## src/rtl/fft_magnitude_pkg.sv

```systemverilog
// rtl/fft_magnitude_pkg.sv - shared widths and saturation helper for the FFT power stage
// Contents:
//   AXIS_FFT_W, MAG_W, FFT_LEN_DEFAULT  stream/frame constants
//   SAMPLE_W, SQ_W, SUM_W               internal datapath widths
//   saturate_mag()                      clamp the shifted 33-bit power to MAG_W bits
package fft_magnitude_pkg;

    localparam int AXIS_FFT_W      = 32;
    localparam int MAG_W           = 24;
    localparam int FFT_LEN_DEFAULT = 1024;

    localparam int SAMPLE_W = 16;
    localparam int SQ_W     = 32;
    // One extra bit so that two full-scale squares (2^30 each) cannot wrap.
    localparam int SUM_W    = 33;

    function automatic logic [MAG_W-1:0] saturate_mag(input logic [SUM_W-1:0] value);
        if (|value[SUM_W-1:MAG_W]) begin
            return {MAG_W{1'b1}};
        end
        return value[MAG_W-1:0];
    endfunction

endpackage

```

## src/rtl/fft_magnitude_mag_sq_pipe.sv

```systemverilog
// rtl/fft_magnitude_mag_sq_pipe.sv - three-stage re^2+im^2 pipeline with a global enable
// Ports:
//   clk, reset              rising-edge clock, synchronous active-high reset
//   en                      advances all three stages together
//   in_valid, in_last       beat qualifiers entering stage 1
//   in_re, in_im            signed 16-bit bin components
//   out_data                saturated (re^2+im^2) >> SHIFT
//   out_valid, out_last     qualifiers aligned with out_data
module mag_sq_pipe
    import fft_magnitude_pkg::*;
#(
    parameter int SHIFT = 8
) (
    input  logic                       clk,
    input  logic                       reset,
    input  logic                       en,
    input  logic                       in_valid,
    input  logic                       in_last,
    input  logic signed [SAMPLE_W-1:0] in_re,
    input  logic signed [SAMPLE_W-1:0] in_im,
    output logic [MAG_W-1:0]           out_data,
    output logic                       out_valid,
    output logic                       out_last
);

    logic                       s1_valid;
    logic                       s1_last;
    logic signed [SAMPLE_W-1:0] s1_re;
    logic signed [SAMPLE_W-1:0] s1_im;

    logic                       s2_valid;
    logic                       s2_last;
    logic [SQ_W-1:0]            s2_re_sq;
    logic [SQ_W-1:0]            s2_im_sq;

    logic signed [SQ_W-1:0]     re_sq;
    logic signed [SQ_W-1:0]     im_sq;
    logic [SUM_W-1:0]           sum;
    logic [SUM_W-1:0]           shifted;

    // Operands are sign-extended to 32 bits by the signed assignment context.
    always_comb begin
        re_sq   = s1_re * s1_re;
        im_sq   = s1_im * s1_im;
        sum     = {1'b0, s2_re_sq} + {1'b0, s2_im_sq};
        shifted = sum >> SHIFT;
    end

    always_ff @(posedge clk) begin
        if (reset) begin
            s1_valid <= 1'b0;
            s1_last  <= 1'b0;
            s1_re    <= '0;
            s1_im    <= '0;
            s2_valid <= 1'b0;
            s2_last  <= 1'b0;
            s2_re_sq <= '0;
            s2_im_sq <= '0;
            out_valid <= 1'b0;
            out_last  <= 1'b0;
            out_data  <= '0;
        end else if (en) begin
            s1_valid  <= in_valid;
            s1_last   <= in_last;
            s1_re     <= in_re;
            s1_im     <= in_im;
            s2_valid  <= s1_valid;
            s2_last   <= s1_last;
            s2_re_sq  <= $unsigned(re_sq);
            s2_im_sq  <= $unsigned(im_sq);
            out_valid <= s2_valid;
            out_last  <= s2_last;
            out_data  <= saturate_mag(shifted);
        end
    end

endmodule

```

## src/rtl/fft_magnitude.sv

```systemverilog
// rtl/fft_magnitude.sv - per-bin power of the positive-frequency half of each FFT frame
// Ports:
//   clk, reset                               rising-edge clock, synchronous active-high reset
//   din_tdata/tvalid/tready/tlast            FFT bins, tdata = {im[31:16], re[15:0]}
//   dout_tdata/tvalid/tready/tlast           unsigned 24-bit power, bins 0..FFT_LEN/2
//   frame_err                                sticky: din_tlast seen off the last bin
module fft_magnitude
    import fft_magnitude_pkg::*;
#(
    parameter int FFT_LEN = FFT_LEN_DEFAULT,
    parameter int SHIFT   = 8
) (
    input  logic                  clk,
    input  logic                  reset,
    input  logic [AXIS_FFT_W-1:0] din_tdata,
    input  logic                  din_tvalid,
    output logic                  din_tready,
    input  logic                  din_tlast,
    output logic [MAG_W-1:0]      dout_tdata,
    output logic                  dout_tvalid,
    input  logic                  dout_tready,
    output logic                  dout_tlast,
    output logic                  frame_err
);

    localparam int                BIN_W    = $clog2(FFT_LEN);
    localparam logic [BIN_W-1:0]  LAST_BIN = BIN_W'(FFT_LEN - 1);
    localparam logic [BIN_W-1:0]  HALF_BIN = BIN_W'(FFT_LEN / 2);

    logic [BIN_W-1:0] bin;
    logic             en;
    logic             accept;
    logic             keep;
    logic             is_half;

    // A single enable stalls the whole pipeline; the input is ready whenever
    // the output register can take a new value.
    always_comb begin
        en         = dout_tready | ~dout_tvalid;
        din_tready = en;
        accept     = din_tvalid & en;
        is_half    = (bin == HALF_BIN);
        // Upper (mirror) bins are swallowed here and never occupy a stage.
        keep       = accept & (bin <= HALF_BIN);
    end

    // Any accepted last restarts the count; only the one on LAST_BIN is clean.
    always_ff @(posedge clk) begin
        if (reset) begin
            bin       <= '0;
            frame_err <= 1'b0;
        end else if (accept) begin
            if (din_tlast) begin
                bin <= '0;
                if (bin != LAST_BIN) begin
                    frame_err <= 1'b1;
                end
            end else begin
                bin <= bin + 1'b1;
            end
        end
    end

    // Output last comes from the bin position only, so a premature din_tlast
    // truncates the frame without marking it.
    mag_sq_pipe #(
        .SHIFT (SHIFT)
    ) u_mag_sq_pipe (
        .clk       (clk),
        .reset     (reset),
        .en        (en),
        .in_valid  (keep),
        .in_last   (is_half),
        .in_re     (din_tdata[SAMPLE_W-1:0]),
        .in_im     (din_tdata[AXIS_FFT_W-1:SAMPLE_W]),
        .out_data  (dout_tdata),
        .out_valid (dout_tvalid),
        .out_last  (dout_tlast)
    );

endmodule

```

## config.mk

```make
export PLATFORM = asap7
export DESIGN_NAME = fft_magnitude
export DESIGN_NICKNAME = d
export VERILOG_FILES = /design/src/rtl/fft_magnitude_pkg.sv /design/src/rtl/fft_magnitude_mag_sq_pipe.sv /design/src/rtl/fft_magnitude.sv
export SDC_FILE = /design/constraint.sdc
export NUM_CORES = 1
export LEC_CHECK = 0
export ABC_AREA = 1
export BUFFER_PORTS_ARGS = -buffer_cell BUFx2_ASAP7_75t_R
export CELL_PAD_IN_SITES_DETAIL_PLACEMENT = 0
export CELL_PAD_IN_SITES_GLOBAL_PLACEMENT = 2
export CORE_MARGIN = 1.5
export CORE_UTILIZATION = 42
export CORNER = TC
export CTS_CLUSTER_DIAMETER = 20
export DETAILED_ROUTE_END_ITERATION = 7
export HOLD_SLACK_MARGIN = 12.0
export PLACE_DENSITY = 0.86
export SLEW_MARGIN = 20
export SYNTH_ARGS = -nofsm -noshare
export SYNTH_HDL_FRONTEND = slang
export SYNTH_SLANG_ARGS = --single-unit
export TNS_END_PERCENT = 20
```

## constraint.sdc

```tcl
# times in ps, capacitances in fF
create_clock -name clk -period 1100 [get_ports clk]
set_input_delay 55 -clock clk [delete_from_list [all_inputs] [get_ports clk]]
set_output_delay 55 -clock clk [all_outputs]
set_load 1 [all_outputs]
```

## asap7_excerpts/config.mk

```make
# Some lines of asap7/config.mk
# The design's config.mk overrides what is set with ?=.
export DONT_USE_CELLS          = *x1p*_ASAP7* *xp*_ASAP7*
export DONT_USE_CELLS          += SDF* ICG*
export PLACE_DENSITY ?= 0.60
export MIN_ROUTING_LAYER       ?= M2
export MIN_CLK_ROUTING_LAYER   ?= M4
export MAX_ROUTING_LAYER       ?= M7
```

## asap7_excerpts/tech.lef

```lef
# Some lines of asap7/lef/asap7_tech_1x_201209.lef
LAYER M2
  TYPE ROUTING ;
  DIRECTION HORIZONTAL ;
  WIDTH 0.018 ;
  PITCH 0.045 0.036 ;
END M2
LAYER M3
  TYPE ROUTING ;
  DIRECTION VERTICAL ;
  PITCH 0.036 ;
  WIDTH 0.018 ;
END M3
LAYER M4
  TYPE ROUTING ;
  DIRECTION HORIZONTAL ;
  PITCH 0.048 ;
  WIDTH 0.024 ;
END M4
LAYER M5
  TYPE ROUTING ;
  DIRECTION VERTICAL ;
  PITCH 0.048 ;
  WIDTH 0.024 ;
END M5
LAYER M6
  TYPE ROUTING ;
  DIRECTION HORIZONTAL ;
  PITCH 0.064 ;
  WIDTH 0.032 ;
END M6
LAYER M7
  TYPE ROUTING ;
  DIRECTION VERTICAL ;
  PITCH 0.064 ;
  WIDTH 0.032 ;
  TYPE ROUTING ;
  DIRECTION VERTICAL ;
END M7
# Some lines of asap7/lef/asap7sc7p5t_28_R_1x_220121a.lef
SITE asap7sc7p5t
  CLASS CORE ;
  SIZE 0.054 BY 0.270 ;
END asap7sc7p5t
```

## asap7_excerpts/setRC.tcl

```tcl
# Some lines of asap7/setRC.tcl
# Resistance in kohm and capacitance in fF, per um of wire. Final timing uses extracted values instead.
set_layer_rc -layer M2 -resistance 4.62311E-02 -capacitance 1.84542E-01
set_layer_rc -layer M3 -resistance 3.63251E-02 -capacitance 1.53955E-01
set_layer_rc -layer M4 -resistance 2.03083E-02 -capacitance 1.89434E-01
set_layer_rc -layer M5 -resistance 1.93005E-02 -capacitance 1.71593E-01
set_layer_rc -layer M6 -resistance 1.18619E-02 -capacitance 1.76146E-01
set_layer_rc -layer M7 -resistance 1.25311E-02 -capacitance 1.47030E-01
set_wire_rc -signal -resistance 3.23151E-02 -capacitance 1.73323E-01
set_wire_rc -clock -resistance 5.13971E-02 -capacitance 1.44549E-01
```

## asap7_excerpts/cells.lib

```liberty
/* An excerpt, not the whole library; the values are those that the flow read. Cells: for some kinds
   of gate, the type with the most instances after synthesis of the first run. Some cells of the
   worst setup path after synthesis of the first run are included. Some of that path's arcs have
   their delay table, in full. Where several tables fit an arc's edges, the slowest sets its delay;
   tables that set no delay on this path are left out. Units and nominal conditions, the same in
   each file, are given once. Other cells, attributes and tables are omitted. */
/* asap7/lib/NLDM/asap7sc7p5t_INVBUF_RVT_TT_nldm_220122.lib.gz */
library (asap7sc7p5t_INVBUF_RVT_TT_nldm_211120) {
  delay_model : table_lookup;
  capacitive_load_unit (1,ff);
  leakage_power_unit : "1pW";
  time_unit : "1ps";
  voltage_unit : "1V";
  input_threshold_pct_fall : 50;
  input_threshold_pct_rise : 50;
  nom_temperature : 25;
  nom_voltage : 0.7;
  output_threshold_pct_fall : 50;
  output_threshold_pct_rise : 50;
  slew_lower_threshold_pct_fall : 10;
  slew_lower_threshold_pct_rise : 10;
  slew_upper_threshold_pct_fall : 90;
  slew_upper_threshold_pct_rise : 90;
  operating_conditions (PVT_0P7V_25C) {
    process : 1;
    temperature : 25;
    voltage : 0.7;
  }
  lu_table_template (delay_template_7x7_x1) {
    variable_1 : input_net_transition;
    variable_2 : total_output_net_capacitance;
  }
  cell (BUFx6f_ASAP7_75t_R) {
    area : 0.1458;
    pin (Y) {
      direction : output;
      function : "A";
      max_capacitance : 184.32;
      timing () {
        related_pin : "A";
        timing_sense : positive_unate;
        timing_type : combinational;
        cell_rise (delay_template_7x7_x1) {
          index_1 ("5, 10, 20, 40, 80, 160, 320");
          index_2 ("2.88, 5.76, 11.52, 23.04, 46.08, 92.16, 184.32");
          values ( \
            "14.6889, 17.1104, 21.3629, 29.3102, 44.8283, 75.684, 137.297", \
            "16.4199, 18.8364, 23.095, 31.0416, 46.5694, 77.4367, 139.047", \
            "19.7255, 22.1322, 26.3731, 34.3126, 49.7557, 80.5637, 142.182", \
            "24.7103, 27.1907, 31.4782, 39.4574, 54.9336, 85.8037, 147.427", \
            "31.5073, 34.1041, 38.4662, 46.4557, 61.9693, 92.7839, 154.335", \
            "40.4254, 43.3018, 47.886, 55.9021, 71.342, 102.21, 164.215", \
            "51.7087, 55.0676, 60.1395, 68.4044, 83.7605, 114.497, 176.085" \
          );
        }
      }
    }
    pin (A) {
      direction : input;
      capacitance : 1.20287;
      rise_capacitance : 1.20169;
      fall_capacitance : 1.20287;
    }
  }
  cell (INVx1_ASAP7_75t_R) {
    area : 0.04374;
    leakage_power () {
      value : 51.1588;
    }
    pin (Y) {
      direction : output;
      function : "!A";
      max_capacitance : 46.08;
    }
    pin (A) {
      direction : input;
      capacitance : 0.619928;
      rise_capacitance : 0.619928;
      fall_capacitance : 0.619647;
    }
  }
}
/* asap7/lib/NLDM/asap7sc7p5t_SIMPLE_RVT_TT_nldm_211120.lib.gz */
library (asap7sc7p5t_SIMPLE_RVT_TT_nldm_211120) {
  lu_table_template (delay_template_7x7_x1) {
    variable_1 : input_net_transition;
    variable_2 : total_output_net_capacitance;
  }
  cell (FAx1_ASAP7_75t_R) {
    area : 0.20412;
    leakage_power () {
      value : 212.189;
    }
    pin (CON) {
      direction : output;
      function : "(!A * !B) + (!A * !CI) + (!B * !CI)";
      max_capacitance : 46.08;
    }
    pin (SN) {
      direction : output;
      function : "(A * B * !CI) + (A * !B * CI) + (!A * B * CI) + (!A * !B * !CI)";
      max_capacitance : 46.08;
    }
    pin (A) {
      direction : input;
      capacitance : 1.82696;
      rise_capacitance : 1.82329;
      fall_capacitance : 1.82696;
    }
    pin (B) {
      direction : input;
      capacitance : 1.99671;
      rise_capacitance : 1.99586;
      fall_capacitance : 1.99671;
    }
    pin (CI) {
      direction : input;
      capacitance : 1.49446;
      rise_capacitance : 1.4923;
      fall_capacitance : 1.49446;
    }
  }
  cell (NOR2x1_ASAP7_75t_R) {
    area : 0.08748;
    leakage_power () {
      value : 82.0628;
    }
    pin (Y) {
      direction : output;
      function : "(!A * !B)";
      max_capacitance : 46.08;
    }
    pin (A) {
      direction : input;
      capacitance : 1.00136;
      rise_capacitance : 0.963743;
      fall_capacitance : 1.00136;
    }
    pin (B) {
      direction : input;
      capacitance : 1.01718;
      rise_capacitance : 1.01718;
      fall_capacitance : 1.01471;
    }
  }
  cell (XOR2x2_ASAP7_75t_R) {
    area : 0.16038;
    leakage_power () {
      value : 239.295;
    }
    pin (Y) {
      direction : output;
      function : "(A * !B) + (!A * B)";
      max_capacitance : 92.16;
      timing () {
        related_pin : "B";
        timing_sense : negative_unate;
        timing_type : combinational;
        when : "A";
        cell_fall (delay_template_7x7_x1) {
          index_1 ("5, 10, 20, 40, 80, 160, 320");
          index_2 ("1.44, 2.88, 5.76, 11.52, 23.04, 46.08, 92.16");
          values ( \
            "26.5914, 29.5925, 34.7584, 44.3622, 63.1883, 100.666, 175.515", \
            "27.749, 30.7431, 35.9129, 45.5194, 64.3412, 101.821, 176.661", \
            "29.9044, 32.8951, 38.0709, 47.6777, 66.5028, 103.976, 178.83", \
            "33.2331, 36.2239, 41.3969, 50.9999, 69.7981, 107.265, 182.109", \
            "37.781, 40.801, 45.9753, 55.5822, 74.3946, 111.875, 186.721", \
            "43.6009, 46.625, 51.8348, 61.4783, 80.2838, 117.747, 192.6", \
            "50.3, 53.3806, 58.6279, 68.2781, 87.1245, 124.627, 199.555" \
          );
        }
      }
    }
    pin (A) {
      direction : input;
      capacitance : 0.920837;
      rise_capacitance : 0.839147;
      fall_capacitance : 0.920837;
    }
    pin (B) {
      direction : input;
      capacitance : 0.972031;
      rise_capacitance : 0.972031;
      fall_capacitance : 0.964337;
    }
  }
}
```

# ---- Yosys cells after proc, flatten, opt, wreduce, memory -nomap -nowiden
# Cells that the tools add are included.
dict set report op_classes {
  order_cmp 1
  reduce_logical 1
  n_eq_ne 2
  mux 6
  bitwise_logic 4
  add_sub_neg 2
  multipliers 2
}
# operator n
set op_table {}
lappend op_table {{$mul 16x16->32} 2}
lappend op_table {{$mux 24} 2}
lappend op_table {{$add 32x32->33} 1}
lappend op_table {{$add 10x1->10 const B} 1}
lappend op_table {{$eq 10x10->1 const B} 1}
lappend op_table {{$le 10x10->1 const B} 1}
lappend op_table {{$mux 10} 1}
lappend op_table {{$ne 10x10->1 const B} 1}
lappend op_table {{$mux 1} 3}
lappend op_table {{$reduce_and 3->1} 1}
lappend op_table {{$and 1x1->1} 2}
lappend op_table {{$not 1->1} 1}
lappend op_table {{$or 1x1->1} 1}
dict set report totals {
  input_bits 37
  output_inout_bits 28
  reg_bits 137
  wordCells 31
}

# ---- Depth between registers and ports, before layout
# Gate-level depths: netlist of the first run.
dict set report logic_depth {
  ltp_word 5
  ltp_mapped 26
  mapped_depth_nobuf 25
}

# ---- Cells and area by module
# From an unflattened synthesis of the first run, not the netlist that was laid out.
dict set report hier_totals {
  hier_cells 3044
  area_unflattened_um2 345.079
}
# module seq_area_each_um2 instances area_per_inst_um2 cells_per_inst
set modules_own_cells {}
lappend modules_own_cells {mag_sq_pipe 35.575 1 335.296 2966}
lappend modules_own_cells {fft_magnitude 3.208 1 9.783 78}

# ---- Least setup slack after synthesis of the first run
# OpenSTA, ideal clock, no wires.
dict set report synth_path {
  kind {register to register}
  start {reg u_mag_sq_pipe.s1_im[15]}
  end {reg u_mag_sq_pipe.s2_im_sq[30]}
  path_buffers 3
  required_ps 1078.9
  setup_slack_ps 195.5
  synth_period_minus_slack_ps 904.5
  path_stages_with_launch 22
  arrival_ps 883.4
  setup_time_ps 21.1
  path_cell_list {DFFHQNx1 > BUFx6f > BUFx2 > BUFx2 > NOR2x1 > XOR2x2 > AO22x1 > FAx1 > INVx1 > XOR2x2 > FAx1 > INVx1 > FAx1 > FAx1 > XOR2x2 > AND3x1 > AND2x2 > NAND2x1 > OA211x2 > OA21x2 > XOR2x2 > AOI21x1}
}
dict set report synth_via {
  elab_chain_len 1
}
# item line
set synth_rtl {}
lappend synth_rtl {{start: declaration} fft_magnitude_mag_sq_pipe.sv:29} ;# logic signed [SAMPLE_W-1:0] s1_im;
lappend synth_rtl {{start signal: assignment} fft_magnitude_mag_sq_pipe.sv:66} ;# s1_im <= in_im;
lappend synth_rtl {{$mul 16x16->32} fft_magnitude_mag_sq_pipe.sv:44} ;# im_sq = s1_im * s1_im;
lappend synth_rtl {{end signal: assignment} fft_magnitude_mag_sq_pipe.sv:70} ;# s2_im_sq <= $unsigned(im_sq);
lappend synth_rtl {{end: declaration} fft_magnitude_mag_sq_pipe.sv:34} ;# logic [SQ_W-1:0] s2_im_sq;
# No other way between the ends.
# A chain may end at the register's enable or synchronous reset.

# ---- Final worst setup path of the first run
# Same ends and word-level chain as after synthesis.

# ---- Use of the excerpt's cells after synthesis of the first run
# cell n area_um2
set synth_cell_usage {}
lappend synth_cell_usage {INVx1 646 28.256}
lappend synth_cell_usage {XOR2x2 354 56.775}
lappend synth_cell_usage {NOR2x1 354 30.968}
lappend synth_cell_usage {FAx1 326 66.543}
lappend synth_cell_usage {BUFx6f 7 1.021}
lappend synth_cell_usage {{types not in the excerpt (38)} 1275 155.481}
lappend synth_cell_usage {total 2962 339.043}

# ---- Slew, load and delay along the worst setup path after synthesis of the first run
# OpenSTA, ideal clock, no wires.
dict set report synth_launch {
  kind {register to register}
  launch_clk_at_ps 0.0
}
# cell pins edge_in_out input_transition_ps fanout load_fF arc_delay_ps
set synth_path_arcs {}
lappend synth_path_arcs {DFFHQNx1 CLK->QN rise->rise 0.0 2 3.02 58.6}
lappend synth_path_arcs {BUFx6f A->Y rise->rise 38.4 8 8.46 28.8}
lappend synth_path_arcs {BUFx2 A->Y rise->rise 17.4 10 9.23 37.7}
lappend synth_path_arcs {BUFx2 A->Y rise->rise 43.9 10 9.79 45.9}
lappend synth_path_arcs {NOR2x1 A->Y rise->fall 46.7 1 0.92 20.3}
lappend synth_path_arcs {XOR2x2 A->Y fall->rise 20.2 2 1.24 36.6}
lappend synth_path_arcs {AO22x1 B1->Y rise->rise 12.0 4 7.81 51.8}
lappend synth_path_arcs {FAx1 B->SN rise->fall 72.5 4 3.81 116.3}
lappend synth_path_arcs {INVx1 A->Y fall->rise 82.6 3 2.76 38.3}
lappend synth_path_arcs {XOR2x2 B->Y rise->fall 44.5 1 1.83 34.6}
lappend synth_path_arcs {FAx1 A->CON fall->rise 13.7 2 1.45 27.9}
lappend synth_path_arcs {FAx1 CON->SN rise->fall 59.7 1 0.62 20.2}
lappend synth_path_arcs {INVx1 A->Y fall->rise 39.5 1 2.00 23.4}
lappend synth_path_arcs {FAx1 B->SN rise->fall 27.4 1 1.83 64.6}
lappend synth_path_arcs {FAx1 A->SN fall->fall 49.1 2 1.98 73.4}
lappend synth_path_arcs {XOR2x2 B->Y fall->rise 54.3 5 3.34 51.5}
lappend synth_path_arcs {AND3x1 A->Y rise->rise 21.8 2 1.15 28.7}
lappend synth_path_arcs {AND2x2 B->Y rise->rise 16.7 2 1.98 24.4}
lappend synth_path_arcs {NAND2x1 A->Y rise->fall 14.2 1 0.40 8.5}
lappend synth_path_arcs {OA211x2 C->Y fall->fall 9.3 1 0.57 35.9}
lappend synth_path_arcs {OA21x2 B->Y fall->fall 12.6 1 0.92 18.6}
lappend synth_path_arcs {XOR2x2 A->Y fall->fall 9.6 1 0.96 26.3}
lappend synth_path_arcs {AOI21x1 A2->Y fall->rise 10.4 1 0.56 11.1}
dict set report synth_path_end {
  arrival_ps 883.4
  required_ps 1078.9
  setup_slack_ps 195.5
}

==> results.toml, run 1 <==
[run_status]
status = "finished, final reports clean"

[drt]
drc = 0
m2_length_um = 2770
dr_total_vias = 22900
initialDrtViolationCount = 451
vias_per_cell = 6.99
m3WireLength_um = 3610
wl_per_cell_um = 2.16
postRouteAntennaNets = 0
wl_m4_um = 561
routed_wl_um = 7070
first_pass_iters = 4

[timing]
max_slew_margin = 0.275
final_hold_viol_count = 0
rsz0062_at_grt = "false"
worstMarginPinSlew_ps = 232
slew_viol_final = 0
clock_skew_ps = 8.49
min_period_over_period = 0.867
setup-tns-final_ps = 0
final.min_clock_period_ps = 954
timing.fmax_mhz = 1050
setup_viol = 0

[layout]
syn_to_final_growth_pct = 5.01
final_cell_mix = "INVx1, NOR2x1, XOR2x2"
final_cell_area_um2 = 356
final.fill_count = 4236
layout-drive-gt1-share = 0.321
final_common_cell = "INVx1"
nets = 3357
num_antenna_cells = 0

[floorplan]
dieWidth_um = 31.4
die_h_um = 31.4
pin_count = 65
die_area_um2 = 987
rows = 104
core_area_um2 = 796
start_util = 0.426

[clock_network]
htree_levels = 4
clock_path_buffers = 2
tritoncts = "built"
numCtsBuffers = 17
post-cts-setup-buffer-count = 0
cts.sinks = 133
clk_latency_ps = 84
root_buffer = "BUFx8"
clk_pin_slew_ps = 14

[synth]
synth_area_um2 = 339
synth_cell_types = 43
ys_seq_elements = 133
ys.flop_type = "DFFHQNx1"
synthArstFlopShare = 0
syn_nets = 3325
seq_area_frac_synth = 0.114
avgSynthCellArea_um2 = 0.114
synthCells = 2962
ys_warn_count = 1

[critical_path]
startpoint = "u_mag_sq_pipe.s1_im[15]"
criticalPathCategory = "register to register"
critPathLaunchType = "register"
worstRegToRegCells = 19
end_kind = "register"
critPathArrivalTime_ps = 1020
crit_fanout = 16
endpoint = "u_mag_sq_pipe.s2_im_sq[30]"
reg2reg_slack_ps = 146
r2r-end = "u_mag_sq_pipe.s2_im_sq[30]"
timing.rr.start = "u_mag_sq_pipe.s1_im[15]"
cp.required_ps = 1167

[place]
numPortBuffers = 64
hpwl_um = 5840
gp_congestion = 0.595
placed_area_um2 = 345

[global_route]
grt_remaining_overflow = 0
grt_pass1_wl_um = 11500
grt_usage = 0.0888
grt_max_degree = 59
grt_pass1_vias = 22400

[pwr]
power_density_nw_per_um2 = 4850
leakage_nw = 296
peakVddDrop_uv = 2300

[run]
max-cap-violations = 0

[hold_path]
hold_path.class = "input pin to register"
-- state kept, by name, indices dropped and copies added, names as in the netlist, 10 cells and up --
register,count
bin,10
u_mag_sq_pipe.out_data,24
u_mag_sq_pipe.s1_im,16
u_mag_sq_pipe.s1_re,16
u_mag_sq_pipe.s2_im_sq,30
u_mag_sq_pipe.s2_re_sq,30
-- kinds of logic (layout without fill, tap and decap cells) --
| group | after synthesis | count (layout) | synth area share |
|---|---|---|---|
| flip-flops | 133 | 133 | 0.114 |
| buffers and inverters | 782 | 827 | 0.115 |
| AND/OR/NAND/NOR | 694 | 694 | 0.184 |
| XOR/XNOR | 419 | 419 | 0.198 |
| adder cells (fa/ha/maj) | 345 | 345 | 0.204 |
| AO/OA/AOI/OAI | 589 | 589 | 0.185 |
-- Yosys cell counts, types with 6 or more instances --
| library cell | count | area (um2) |
|---|---|---|
| AND2x2 | 173 | 15.1 |
| AND3x1 | 34 | 2.97 |
| AO21x1 | 180 | 15.7 |
| AO221x1 | 11 | 1.60 |
| AO22x1 | 12 | 1.57 |
| AO32x1 | 73 | 8.51 |
| AOI21x1 | 107 | 12.5 |
| BUFx2 | 110 | 8.02 |
| BUFx3 | 7 | 0.612 |
| BUFx6f | 7 | 1.02 |
| DFFHQNx1 | 133 | 38.8 |
| FAx1 | 326 | 66.5 |
| INVx1 | 646 | 28.3 |
| MAJx2 | 19 | 2.49 |
| NAND2x1 | 90 | 7.87 |
| NAND3x1 | 6 | 0.962 |
| NOR2x1 | 354 | 31.0 |
| NOR2x2 | 8 | 1.17 |
| OA211x2 | 12 | 1.40 |
| OA21x2 | 140 | 14.3 |
| OAI21x1 | 39 | 4.55 |
| OR2x2 | 6 | 0.525 |
| OR3x1 | 12 | 1.05 |
| XNOR2x2 | 60 | 9.62 |
| XOR2x2 | 354 | 56.8 |
-- power by group --
group / total [W] / switching (W) / internal (W)
combinational: 0.00125 / 0.000649 / 0.000600
sequential: 0.000248 / 0.0000343 / 0.000214
clock: 0.000231 / 0.0000811 / 0.000150
-- metrics by stage --
step                      instances   util  hold slack, ps  power (W)  worst slack, ps
after floorplan                2962      -            50.4    0.00139              196
after global placement         3201  0.433            52.2    0.00150              155
after detailed placement       3201  0.433            53.1    0.00151              154
after CTS                      3268  0.447            18.3    0.00174              149
after global routing           3268  0.447            21.1    0.00181              108
final                          3268  0.447            27.4    0.00173              146
-- final cells by class --
class | instances | area (um2) | share of cell area
multi-input cells | 2047 | 261 | 0.734
flip-flops and latches | 133 | 38.8 | 0.109
inverters | 656 | 29.0 | 0.0815
repair buffers | 139 | 10.7 | 0.0301
well taps | 261 | 7.61 | 0.0214
clock buffers | 24 | 7.45 | 0.0209
clock inverters | 8 | 1.02 | 0.00287
-- how the worst min path moves through the flow --
stage | to | slack [ps] | start | cells after the start
2_1_floorplan | u_mag_sq_pipe.out_last | 50 | u_mag_sq_pipe.s2_last | 1
3_3_place_gp | u_mag_sq_pipe.out_last | 52 | u_mag_sq_pipe.s2_last | 1
3_5_place_dp | u_mag_sq_pipe.out_last | 53 | u_mag_sq_pipe.s2_last | 1
4_1_cts | u_mag_sq_pipe.s1_re[3] | 18 | din_tdata[3] | 4
5_1_grt | u_mag_sq_pipe.s1_re[11] | 21 | din_tdata[11] | 4
6_report | u_mag_sq_pipe.s1_re[3] | 27 | din_tdata[3] | 4
-- worst max-delay path: stages (launching register included) --
cell	delay, ps
DFFHQNx1	108
BUFx3	61
NOR2x1	30
AO21x1	31
NAND2x1	15
XOR2x2	43
XOR2x2	65
FAx1	103
FAx1	72
INVx1	24
FAx1	71
FAx1	82
XOR2x2	56
AND3x1	31
AND2x2	26
NAND2x1	9
OA211x2	37
OA21x2	19
XOR2x2	27
AOI21x1	11
-- layer usage --
| layer | GRT usage | share of wire | vias up |
|---|---|---|---|
| M5 | 0.0163 | 0.017 | 4 |
| M2 | 0.211 | 0.39 | 13200 |
| M6 | 0 | 0 | 0 |
| M3 | 0.183 | 0.51 | 1104 |
| M1 | - | - | 8408 |
| M7 | 0 | 0 | - |
| M4 | 0.0180 | 0.079 | 102 |
-- repair_timing --
item,CTS,global route
gates resized for setup,0,0
hold buffers,35,0
setup endpoints to repair,0,0
hold endpoints to repair,35,0
(Power assumes the default switching activity.)
==> inputs of run 2 (changes only) <==
Settings changed: CORE_MARGIN 1.5 to 1.2, CORE_UTILIZATION 42 to 38, CTS_CLUSTER_DIAMETER 20 to default, PLACE_DENSITY 0.86 to 0.82.
Clock period 1100 ps to 850 ps, I/O delays scaled along.
==> run 2 against run 1 <==
Effect of this change:
- final cell count is 5.0% higher
- sequential share of layout area is 0.41 points lower
- global-route usage fell by 0.17 points
- flip-flop and latch count stayed put
- first-iteration DRC count increased by 31%
==> results.toml, run 2 (synthesized netlist as in run 1, its figures left out) <==
[run_status]
status = "finished, final reports clean"

[clock_network]
clk_latency_ps = 85
htree_levels = 4
cts.sinks = 133
numCtsBuffers = 17
tritoncts = "built"
clk_pin_slew_ps = 15
root_buffer = "BUFx8"
clock_path_buffers = 2

[pwr]
p_seq_frac = 0.139
power_density_nw_per_um2 = 6200
power_w = 0.00230
p_clk_frac = 0.121
peakVddDrop_uv = 2620
p_int_w = 0.00130
leakage_nw = 318
p_switching_w = 0.000994
switching_share = 0.433
power_frac_comb = 0.741

[hold_path]
hold_path.class = "input pin to register"

[place]
gp_congestion = 0.585
numPortBuffers = 64
hpwl_um = 6040
pre_cts_ws_ps = -18.6

[layout]
num_antenna_cells = 0
reg.largest.list = "u_mag_sq_pipe.s2_im_sq: 30 flops, u_mag_sq_pipe.s2_re_sq: 30 flops, u_mag_sq_pipe.out_data: 24 flops"
final_cell_mix = "INVx1, XOR2x2, NOR2x1"
syn_to_final_growth_pct = 9.33
final.fill_count = 4571
layout-drive-gt1-share = 0.361
final_common_cell = "INVx1"
nets = 3506

[floorplan]
pin_count = 65
dieWidth_um = 32.3
die_h_um = 32.3
rows = 110
core_area_um2 = 885
die_area_um2 = 1040
start_util = 0.383

[drt]
routed_wl_um = 7290
first_pass_iters = 5
initialDrtViolationCount = 589
vias_per_cell = 6.86
drc = 0
postRouteAntennaNets = 0
dr_total_vias = 23600
wl_per_cell_um = 2.13

[global_route]
grt_remaining_overflow = 0
grt_pass1_vias = 22900
grt_usage = 0.0870
grt_pass1_wl_um = 11800
grt_max_degree = 110

[critical_path]
critPathArrivalTime_ps = 880
cp.required_ps = 910
criticalPathCategory = "register to register"
crit_fanout = 14
end_kind = "register"
critPathLaunchType = "register"

[timing]
final.min_clock_period_ps = 819
setup_ws_ps = 30.9
hold_ws_ps = 18.2
timing.fmax_mhz = 1220
slew_viol_final = 0
max_slew_margin = 0.115
clock_skew_ps = 11.1
setup_viol = 0
final_hold_viol_count = 0
min_period_over_period = 0.964
worstMarginPinSlew_ps = 283
rsz0062_at_grt = "true"

[run]
max-cap-violations = 0
[run 2: cell types whose count changed in the layout (fill, tap and decap cells not counted), sizes merged]
cell	before	now
BUF	163	313
CKINVDC	1	0
[run 2: metrics by stage]
stage | area [um2] | setup TNS, ps | std cells | util
2_1_floorplan | 339 | 0 | 2962 | -
3_3_place_gp | 350 | -22.4 | 3261 | 0.395
3_5_place_dp | 350 | -68.1 | 3261 | 0.395
4_1_cts | 363 | -6.80 | 3367 | 0.410
5_1_grt | 371 | -7.44 | 3432 | 0.419
6_report | 371 | 0 | 3432 | 0.419
[run 2: power groups by stage]
| stage | Clock, W | Sequential [W] | Combinational, W |
|---|---|---|---|
| 2_1_floorplan | 0 | 0.000315 | 0.00148 |
| 3_3_place_gp | 0 | 0.000324 | 0.00163 |
| 3_5_place_dp | 0 | 0.000325 | 0.00163 |
| 4_1_cts | 0.000282 | 0.000320 | 0.00166 |
| 5_1_grt | 0.000289 | 0.000322 | 0.00180 |
| 6_report | 0.000278 | 0.000318 | 0.00170 |
[run 2: repair_timing]
item | in CTS | in global routing
resized for setup | 3 | 50
hold endpoints to repair | 34 | 3
pin swaps | 21 | 66
setup endpoints to repair | 12 | 24
setup buffers | 12 | 60
hold buffers | 62 | 3
[run 2: critical path: stages (launching register included)]
cell	delay, ps
DFFHQNx1	60
BUFx6f	31
NOR2x2	23
FAx1	66
FAx1	78
FAx1	76
INVx1	27
FAx1	47
INVx1	20
FAx1	43
INVx1	18
FAx1	60
XOR2x2	49
AND2x2	24
AND2x2	22
AOI221x1	19
OAI21x1	21
AOI21x1	19
INVx1	12
AO21x1	20
XNOR2x2	36
AOI21x1	11
[run 2: metal layers]
| metal | wire, um | GRT usage | vias to the layer above | part of all wire |
|---|---|---|---|---|
| M6 | 0 | 0 | 0 | 0 |
| M4 | 536 | 0.0147 | 72 | 0.073 |
| M3 | 3740 | 0.182 | 1051 | 0.51 |
| M2 | 2920 | 0.211 | 13700 | 0.40 |
| M7 | 0 | 0 | - | 0 |
| M5 | 95 | 0.0133 | 0 | 0.013 |
| M1 | - | - | 8708 | - |
[run 2: cell type report]
class,instances,area [um2],share of cell area
clock buffer,25,7.14,0.0193
multi-input combinational,2047,262,0.706
clock inverter,7,0.598,0.00161
timing repair buffer,288,25.1,0.0677
inverter,656,29.2,0.0787
sequential,133,38.9,0.105
tap,276,8.05,0.0217
[run 2: path summary, 6_finish.rpt]
kind / slack, ps / start / cells after the start / end
setup / recovery: 31 / u_mag_sq_pipe.s1_re[7] / 21 / u_mag_sq_pipe.s2_re_sq[27]
hold / removal: 18 / din_tdata[30] / 4 / u_mag_sq_pipe.s1_im[14]
setup reg to reg: 31 / u_mag_sq_pipe.s1_re[7] / 21 / u_mag_sq_pipe.s2_re_sq[27]
hold reg to reg: 53 / u_mag_sq_pipe.s2_last / 1 / u_mag_sq_pipe.out_last
